==> src/rtl/rand_weight_init.sv <==
// Random weight initialiser: seeds and steps an external LFSR/CA generator, scales each
// 32-bit sample into a signed fixed-point weight and writes one weight per memory address.
module rand_weight_init #(
    parameter int DATA_W    = 16,
    parameter int ADDR_W    = 10,
    parameter int NUM_WORDS = 1024,
    parameter int WARMUP    = 64,
    parameter int SHIFT     = 4,
    parameter int SEED_W    = 43
) (
    input  logic              clock,
    input  logic              reset,
    input  logic              start,
    input  logic [SEED_W-1:0] seed_in,
    output logic [SEED_W-1:0] prng_seed,
    output logic              prng_reset,
    output logic              prng_enable,
    output logic              prng_fetch,
    input  logic [31:0]       prng_sample,
    output logic              mem_we,
    output logic [ADDR_W-1:0] mem_addr,
    output logic [DATA_W-1:0] mem_wdata,
    input  logic              mem_ready,
    output logic              busy,
    output logic              done
);

    localparam int CNT_W = (WARMUP > 1) ? $clog2(WARMUP) : 1;
    localparam logic [CNT_W-1:0]  WARM_LAST = CNT_W'((WARMUP > 0) ? WARMUP - 1 : 0);
    localparam logic [ADDR_W-1:0] ADDR_LAST = ADDR_W'(NUM_WORDS - 1);

    typedef enum logic [2:0] {
        StIdle,
        StSeed,
        StWarm,
        StFetch,
        StCapt,
        StWrite,
        StDone
    } state_e;

    state_e            state_q, state_d;
    logic [CNT_W-1:0]  warm_cnt_q, warm_cnt_d;
    logic [ADDR_W-1:0] addr_q, addr_d;
    logic [DATA_W-1:0] wdata_q, wdata_d;
    logic [SEED_W-1:0] seed_q, seed_d;
    logic              prng_reset_q, prng_enable_q, prng_fetch_q;
    logic              mem_we_q, busy_q, done_q;

    // Low DATA_W bits of the sample taken as signed, then arithmetic shift sets the range.
    logic signed [DATA_W-1:0] sample_trunc;
    logic signed [DATA_W-1:0] sample_scaled;

    assign sample_trunc  = prng_sample[DATA_W-1:0];
    assign sample_scaled = sample_trunc >>> SHIFT;

    if (DATA_W < 32) begin : g_unused_sample
        logic unused_sample_bits;
        assign unused_sample_bits = ^prng_sample[31:DATA_W];
    end

    always_comb begin
        state_d    = state_q;
        warm_cnt_d = warm_cnt_q;
        addr_d     = addr_q;
        wdata_d    = wdata_q;
        seed_d     = seed_q;
        unique case (state_q)
            StIdle: begin
                if (start) begin
                    seed_d  = seed_in;
                    state_d = StSeed;
                end
            end
            StSeed: begin
                warm_cnt_d = '0;
                addr_d     = '0;
                state_d    = (WARMUP > 0) ? StWarm : StFetch;
            end
            StWarm: begin
                if (warm_cnt_q == WARM_LAST) begin
                    state_d = StFetch;
                end else begin
                    warm_cnt_d = warm_cnt_q + 1'b1;
                end
            end
            StFetch: state_d = StCapt;
            StCapt: begin
                wdata_d = sample_scaled;
                state_d = StWrite;
            end
            StWrite: begin
                if (mem_ready) begin
                    if (addr_q == ADDR_LAST) begin
                        state_d = StDone;
                    end else begin
                        addr_d  = addr_q + 1'b1;
                        state_d = StFetch;
                    end
                end
            end
            StDone:  state_d = StIdle;
            default: state_d = StIdle;
        endcase
    end

    // Control outputs are registered copies decoded from the next state, so each one is
    // aligned with the state it belongs to.
    always_ff @(posedge clock) begin
        if (reset) begin
            state_q       <= StIdle;
            warm_cnt_q    <= '0;
            addr_q        <= '0;
            wdata_q       <= '0;
            seed_q        <= '0;
            prng_reset_q  <= 1'b0;
            prng_enable_q <= 1'b0;
            prng_fetch_q  <= 1'b0;
            mem_we_q      <= 1'b0;
            busy_q        <= 1'b0;
            done_q        <= 1'b0;
        end else begin
            state_q       <= state_d;
            warm_cnt_q    <= warm_cnt_d;
            addr_q        <= addr_d;
            wdata_q       <= wdata_d;
            seed_q        <= seed_d;
            prng_reset_q  <= (state_d == StSeed);
            prng_enable_q <= (state_d == StWarm) || (state_d == StFetch);
            prng_fetch_q  <= (state_d == StFetch);
            mem_we_q      <= (state_d == StWrite);
            busy_q        <= (state_d != StIdle);
            done_q        <= (state_d == StDone);
        end
    end

    assign prng_seed   = seed_q;
    assign prng_reset  = prng_reset_q;
    assign prng_enable = prng_enable_q;
    assign prng_fetch  = prng_fetch_q;
    assign mem_we      = mem_we_q;
    assign mem_addr    = addr_q;
    assign mem_wdata   = wdata_q;
    assign busy        = busy_q;
    assign done        = done_q;

endmodule

==> config.mk <==
export PLATFORM = ihp-sg13g2
export DESIGN_NAME = rand_weight_init
export DESIGN_NICKNAME = d
export VERILOG_FILES = /design/src/rtl/rand_weight_init.sv
export SDC_FILE = /design/constraint.sdc
export NUM_CORES = 1
export LEC_CHECK = 0
export ABC_AREA = 1
export BUFFER_PORTS_ARGS = -buffer_cell sg13g2_buf_2
export CAP_MARGIN = 15
export CORE_MARGIN = 24
export CORE_UTILIZATION = 50
export DETAILED_ROUTE_END_ITERATION = 6
export GPL_TIMING_DRIVEN = 0
export PLACE_DENSITY_LB_ADDON = 0.15
export SYNTH_ARGS = -nofsm -noshare
export SYNTH_HDL_FRONTEND = slang
export SYNTH_SLANG_ARGS = --single-unit
==> constraint.sdc <==
create_clock -name clock -period 1.6 [get_ports clock]
set_input_delay 0.24 -clock clock [delete_from_list [all_inputs] [get_ports clock]]
set_output_delay 0.24 -clock clock [all_outputs]
set_load 0.03 [all_outputs]
==> impl_results.md, run 1 <==
* Status: finished, violations left
* Failing checks: fanout limit
* Crit path capture type: register
* Initial Util at 52.4%
* CTS Buffer Depth at 2
* Clock Latency Late Sink at 330 ps
* Reg2Reg Launch Point: mem_addr[0]$_SDFFE_PP0P_
* Core box area at 12600 um2
* Max Cap Viol at 0
* Synth cell count leaders: dfrbpq_1 (80), inv_1 (78), a21oi_1 (72), o21ai_1 (60), nand2_1 (32)
* Largest net degree at the start of global routing at 17
* Leak at 274 nW
* Via count at 3286
* RSZ-0062 raised after global routing: yes
* Highest metal used: Metal4
* Clock Power Share at 26.1%
* WL final at 15.0 mm
* Worst-Margin Slew at 480 ps
* Sw frac at 19.5%
* Flop pwr share at 61.3%
* Post-synthesis mux area share at 0%
* Die height at 163 um
* Mapped Avg Cell Area at 16.0 um2
* CTS buffer count at 17
* DR vias/cell at 4.93
* Placed wire-length estimate at 12.3 mm
* Tightest Hold Check Type: in2reg
* Tmin final at 1510 ps
* Crit path kind: reg2reg
* Num Clock Sinks at 80
* Crit Path Max Fanout at 6
* IO Port Bufs at 132
* Top-area cell type share of the netlist area at 59.5%
* Diodes inserted at 0
* GPL Wtd Cong at 0.575
* Simple-gate share of the synthesized area at 12.1%
* Synth area leader: dfrbpq_1
* DR WL/cell at 22.4 um
* WP data arrival at 1730 ps
* Relative slew margins at 80.8%
* Initial antenna violation count at 0
* Multi-input combinational cell area at 2030 um2
* WL Metal4 at 230 um
* Tap cell count at 0
* F_max at 661 MHz
* Max-fanout violation count at 1
* WHS at 83.2 ps
* VDD IR max at 11.8 mV
* CP Launch Point: mem_addr[0]$_SDFFE_PP0P_
* H-tree levels at 4
* # IOs at 154
* Int Pwr at 0.00387 W
* Clock transition at the registers of the reported paths at 30 ps
* Final setup viols at 0
* TNS Setup at 0 ps
* CTS tree: done
* Slew Viols, Final at 0
* Total GRT Usage at 7.82%
* DRC at 0
* Wl on Metal2 at 8.15 mm
* Area fraction in compound gates after synthesis at 18.6%
* Sequential cell area at 3920 um2
* First-pass GRT wire length at 23.1 mm
* Most common cell in the netlist: dfrbpq_1
* Drt pass-1 iters at 4
* Nets at 748
* Top FF cell, synth: dfrbpq_1
* DR WL Metal3 at 6.59 mm
* GR Overflow Total at 0
* Crit path required time at 1820 ps
* Hold-fix buffers, CTS at 0
* Row cnt at 29
* Combinational share of power at 12.7%
* Yosys cell types at 23
* Top post-synthesis cells by area: dfrbpq_1 (59%), a21oi_1 (9.9%), o21ai_1 (8.3%)
* Vias in the first global route at 3453
* Critical Path Start Type: register
* Largest family of logic cells by synthesized area: compound AO/OA/AOI/OAI gates
* CTS root buffer: buf_4
* Routed Antenna Nets at 0
* Power per cell area at 535 nW/um2
* Layout Skew at 6.30 ps
* Cells after synthesis at 412
* Die footprint at 26500 um2
* Cell Area, Synth at 6590 um2
* Yosys warnings at 1
* Tcrit/Tclk final at 94.6%
* Register area share after synthesis at 59.5%
* Hold Startpoint: reset
* Seq cells post-synth at 80
* Net switching power at 0.000936 W
* Filler cell count at 619
* Die width at 163 um
* Fin. Hold Viols at 0
* DRT iter0 DRCs at 208
* Share of layout cells above drive strength 1 at 26.2%
* Xor-xnor portion of the synthesized cell area at 0%
* Synth-to-layout area growth at 36.2%
[final cells by class]
type / count / share of cell area [%]
Buffer: 25 / 2.10
Clock buffer: 17 / 4.37
Inverter: 81 / 5.01
Multi-Input combinational cell: 225 / 22.6
Sequential cell: 80 / 43.7
Tie cell: 80 / 6.47
Timing Repair Buffer: 159 / 15.7
[cell families after synthesis]
logic type      count (synthesis)
compound gates                134
buf+inv                       106
simple gates                   91
flops                          80
other cells                     1
[path summary, 6_finish.rpt]
path,cells after the start,slack (ps),end
max,12,90,warm_cnt_q[1]$_SDFFE_PP0P_
min,2,80,prng_reset$_SDFF_PP0_
max reg2reg,12,90,warm_cnt_q[1]$_SDFFE_PP0P_
min reg2reg,2,280,prng_seed[17]$_SDFFE_PP0P_
[cells in the final DEF (no fill, tap or decap), types with 4 or more instances in the layout]
master / n
a21oi_1: 71
buf_1: 48
buf_2: 133
buf_4: 4
buf_8: 16
dfrbpq_1: 78
inv_1: 78
nand2_1: 31
nand2_2: 6
nand3_1: 14
nor2_1: 17
nor2b_2: 7
nor3_1: 8
o21ai_1: 60
tiehi: 80
[state kept, by name, indices dropped and copies added (netlist names)]
name and count:
prng_seed 43, mem_wdata 12, mem_addr 10, warm_cnt_q 6
state_q 3, busy 1, done 1, mem_we 1
prng_enable 1, prng_fetch 1, prng_reset 1
[worst max-delay path, stage by stage (launching register included)]
cell      delay, ps
dfrbpq_2        220
nand2_2          80
nor3_2          120
nand4_1         160
nor3_2          150
nand3_1         110
nand2_2          60
nand2_2          90
nor2b_2         110
buf_1           130
nand3_1          80
nand2_1          60
nor2b_2          30
[repair_timing]
item,CTS,global route
setup buffers,3,2
setup endpoints to repair,14,14
resized for setup,3,6
pin swaps,3,2
[power by group through the flow]
stage | Combinational [W] | Sequential (W) | Clock, W
after detailed placement | 0.000604 | 0.00297 | 0
final | 0.000609 | 0.00294 | 0.00125
after floorplan | 0.000244 | 0.00308 | 0
after global routing | 0.000672 | 0.00295 | 0.00136
after global placement | 0.000573 | 0.00296 | 0
after CTS | 0.000608 | 0.00294 | 0.00128
[metrics by stage]
| stage | setup WS (ps) | instance area (um2) | util, % | total power, W | std cells |
|---|---|---|---|---|---|
| 2_1_floorplan | 70.6 | 7160 | - | 0.00333 | 491 |
| 3_3_place_gp | -82.4 | 8360 | 66.5 | 0.00354 | 623 |
| 3_5_place_dp | -153 | 8520 | 67.7 | 0.00357 | 645 |
| 4_1_cts | 2.46 | 8940 | 71.1 | 0.00483 | 665 |
| 5_1_grt | -18.7 | 8980 | 71.4 | 0.00498 | 667 |
| 6_report | 86.3 | 8980 | 71.4 | 0.00480 | 667 |
[per-layer routing]
metal,vias to the layer above,track usage [%]
Metal5,-,0
Metal2,1417,19.8
Metal4,0,0
Metal3,54,12.3
Metal1,1815,-
No activity file was read; power rests on OpenSTA's default activity.
==> run 2: changes to the inputs <==
- ABC_AREA: 1 -> default
==> run 2 against run 1 <==
Largest power group unchanged. Global-route usage up 0.18 points. Final area down 0.53%. Clock skew down 1.7 ps. The flow still finishes with violations (fanout limit). Core utilization down 0.38 points. Synthesized cell count down 3.6%. Combinational power down 9.5%.
==> impl_results.md, run 2 <==
* DRC at 0 (unchanged)
* Initial Util at 52.5% (was 52.4%)
* Register area share after synthesis at 59.4% (was 59.5%)
* Failing checks: fanout limit (unchanged)
* Sw frac at 19.3% (was 19.5%)
* Yosys cell types at 31 (was 23)
* Status: finished, violations left (unchanged)
* IO Port Bufs at 132 (unchanged)
* GPL Wtd Cong at 0.565 (was 0.575)
* CP cell instances: buf_2, buf_1, nor2_1, and3_1, buf_1, buf_2, buf_1, nand2_1, a21oi_1 (was nand2_2, nor3_2, nand4_1, nor3_2, nand3_1, nand2_2, nand2_2, nor2b_2, buf_1, nand3_1, nand2_1, nor2b_2)
* CTS tree: done (unchanged)
* Setup crit end: prng_seed[2]$_SDFFE_PP0P_ (was warm_cnt_q[1]$_SDFFE_PP0P_)
* WL Metal4 at 275 um (was 230 um)
* Die width at 163 um (about the same)
* Slew Viols, Final at 0 (unchanged)
* Net switching power at 0.000910 W (was 0.000936 W)
* Cell Area, Synth at 6600 um2 (was 6590 um2)
* Most frequent cells in the layout: buf_2 (139), nand2_1 (123), dfrbpq_1 (80), tiehi (80), a21oi_1 (67) (was buf_2 (133), tiehi (80), inv_1 (78), dfrbpq_1 (78), a21oi_1 (71))
* Critical Path Start Type: register (unchanged)
* Leak at 271 nW (was 274 nW)
* Most common cell in the netlist: nand2_1 (was dfrbpq_1)
* Row cnt at 29 (unchanged)
* Via count at 3380 (was 3286)
* Highest metal used: Metal4 (unchanged)
* Max Cap Viol at 0 (unchanged)
* Relative slew margins at 90.4% (was 80.8%)
* # IOs at 154 (unchanged)
* Die height at 163 um (about the same)
* Tightest Hold Check Type: in2reg (unchanged)
* Crit path capture type: register (unchanged)
* Worst path most repeated cell: buf_1 (was nand2_2)
* TNS Setup at 0 ps (unchanged)
* Flop pwr share at 61.3% (about the same)
* Crit-path max cell delay at 180 ps (was 220 ps)
* Yosys warnings at 1 (unchanged)
* DRT iter0 DRCs at 219 (was 208)
* Path depth of the worst reg2reg path at 9 (was 12)
* Top-area cell type share of the netlist area at 59.4% (was 59.5%)
* CP Launch Point: state_q[0]$_SDFF_PP0_ (was mem_addr[0]$_SDFFE_PP0P_)
* Wl on Metal2 at 8.88 mm (was 8.15 mm)
* Routed Antenna Nets at 0 (unchanged)
* Final setup viols at 0 (unchanged)
* Diodes inserted at 0 (unchanged)
* Crit Path Max Fanout at 8 (was 6)
* Placed wire-length estimate at 13.0 mm (was 12.3 mm)
* Reg-to-Reg End: prng_seed[2]$_SDFFE_PP0P_ (was warm_cnt_q[1]$_SDFFE_PP0P_)
* Commonest non-fill, non-tap cell in the layout: buf_2 (unchanged)
* Top post-synthesis cells by area: dfrbpq_1 (59%), nand2_1 (14%), a21oi_1 (9.2%) (was dfrbpq_1 (59%), a21oi_1 (9.9%), o21ai_1 (8.3%))
* Tmin final at 1450 ps (was 1510 ps)
* Drt pass-1 iters at 4 (unchanged)
* Nets at 729 (was 748)
* Share of layout cells above drive strength 1 at 25.0% (was 26.2%)
* Total power at 0.00472 W (was 0.00480 W)
* Vias in the first global route at 3356 (was 3453)
* Core Util, Final at 71.0% (was 71.4%)
* GR Overflow Total at 0 (unchanged)
* CTS Buffer Depth at 2 (unchanged)
* Crit path max-delay cell type: buf_1 (was dfrbpq_2)
* Filler cell count at 626 (was 619)
* Tap cell count at 0 (unchanged)
* DR WL Metal3 at 6.60 mm (was 6.59 mm)
* Reg2Reg Launch Point: state_q[0]$_SDFF_PP0_ (was mem_addr[0]$_SDFFE_PP0P_)
* DR WL/cell at 24.3 um (was 22.4 um)
* Tcrit/Tclk final at 90.6% (was 94.6%)
* WL final at 15.8 mm (was 15.0 mm)
* CTS root buffer: buf_4 (unchanged)
* Top FF cell, synth: dfrbpq_1 (unchanged)
* WP data arrival at 1660 ps (was 1730 ps)
* VDD IR max at 7.76 mV (was 11.8 mV)
* Max-fanout violation count at 1 (unchanged)
* Clock Power Share at 27.0% (was 26.1%)
* Power per cell area at 528 nW/um2 (was 535 nW/um2)
* First-pass GRT wire length at 23.2 mm (was 23.1 mm)
* Synth-to-layout area growth at 35.3% (was 36.2%)
* Fin. Hold Viols at 0 (unchanged)
* Largest net degree at the start of global routing at 17 (unchanged)
* Int Pwr at 0.00381 W (was 0.00387 W)
* Synth area leader: dfrbpq_1 (unchanged)
* Crit path required time at 1810 ps (was 1820 ps)
* Post-CTS setup buffer count at 0 (was 3)
* Initial antenna violation count at 0 (unchanged)
* RSZ-0062 raised after global routing: no (was yes)
* Combinational share of power at 11.7% (was 12.7%)
* Synth cell count leaders: nand2_1 (123), dfrbpq_1 (80), a21oi_1 (67), buf_1 (20), o21ai_1 (16) (was dfrbpq_1 (80), inv_1 (78), a21oi_1 (72), o21ai_1 (60), nand2_1 (32))
* Worst-Margin Slew at 242 ps (was 480 ps)
* Seq cells post-synth at 80 (unchanged)
* Mapped Avg Cell Area at 16.6 um2 (was 16.0 um2)
* Crit path kind: reg2reg (unchanged)
* H-tree levels at 4 (unchanged)
* Core box area at 12600 um2 (unchanged)
* Total GRT Usage at 8.00% (was 7.82%)
* Num Clock Sinks at 80 (unchanged)
* Reg-to-reg slack, setup at 150 ps (was 90 ps)
* Die footprint at 26500 um2 (about the same)
* DR vias/cell at 5.22 (was 4.93)
* Clock Latency Late Sink at 340 ps (was 330 ps)
* F_max at 690 MHz (was 661 MHz)
* Cells after synthesis at 397 (was 412)
* Clock transition at the registers of the reported paths at 30 ps (about the same)
* Layout Skew at 4.63 ps (was 6.30 ps)
* Largest register FFs at 43 (unchanged)
* CTS buffer count at 17 (unchanged)
[run 2: critical path: cells and delay by family (launching register included)]
kind | cells | cell delay, ps
AOI/OAI and AO/OA | 1 | 70
buffers and inverters | 5 | 700
DFF | 1 | 170
and+or+nand+nor | 3 | 370
[run 2: kinds of logic after synthesis]
kind of cell,share of synthesized area (%)
flip-flops,59.4
buffers and inverters,4.15
AO/OA/AOI/OAI,13.1
other,0.110
multiplexers,0.275
XOR/XNOR,0.660
AND/OR/NAND/NOR,22.3
[run 2: metrics by stage]
stage	cells	area, um2	hold slack, ps	setup WS, ps
floorplan	476	7170	272	356
global placement	608	8370	285	294
detailed placement	631	8530	289	142
CTS	648	8930	58.7	124
global route	648	8930	46.8	19.3
finish	648	8930	70.5	150
[run 2: timing repair]
| item | CTS | global route |
|---|---|---|
| hold buffers | 0 | 0 |
| gates resized for setup | 0 | 1 |
| endpoints found under the hold margin | 0 | 0 |
| setup endpoints to repair | 0 | 17 |
[run 2: power by group through the flow]
stage                     combinational, W  sequential [W]  clock [W]
after detailed placement          0.000552         0.00292          0
after CTS                         0.000554         0.00289    0.00129
after global routing              0.000608         0.00290    0.00137
after global placement            0.000516         0.00292          0
final                             0.000551         0.00289    0.00127
after floorplan                   0.000224         0.00302          0
[run 2: cell type report]
class	instances	area, um2	area share [%]
inverters	11	67.1	0.752
tie cells	80	581	6.50
clock buffers	17	392	4.39
multi-input cells	278	2400	26.8
repair buffers	155	1360	15.3
plain buffers	27	209	2.34
flip-flops and latches	80	3920	43.9
[run 2: how the worst min path moves through the flow]
stage | slack (ps) | start | end | depth (start not counted)
after floorplan | 270 | warm_cnt_q[3]$_SDFFE_PP0P_ | warm_cnt_q[3]$_SDFFE_PP0P_ | 2
after global placement | 290 | prng_seed[11]$_SDFFE_PP0P_ | prng_seed[11]$_SDFFE_PP0P_ | 2
after detailed placement | 290 | prng_seed[8]$_SDFFE_PP0P_ | prng_seed[8]$_SDFFE_PP0P_ | 2
after CTS | 60 | seed_in[8] | prng_seed[8]$_SDFFE_PP0P_ | 3
after global routing | 50 | seed_in[8] | prng_seed[8]$_SDFFE_PP0P_ | 3
final | 70 | seed_in[8] | prng_seed[8]$_SDFFE_PP0P_ | 3
[run 2: metal layers]
metal / GRT usage, % / up-vias
Metal5: 0 / -
Metal4: 0 / 0
Metal2: 21.3 / 1513
Metal1: - / 1810
Metal3: 11.8 / 57
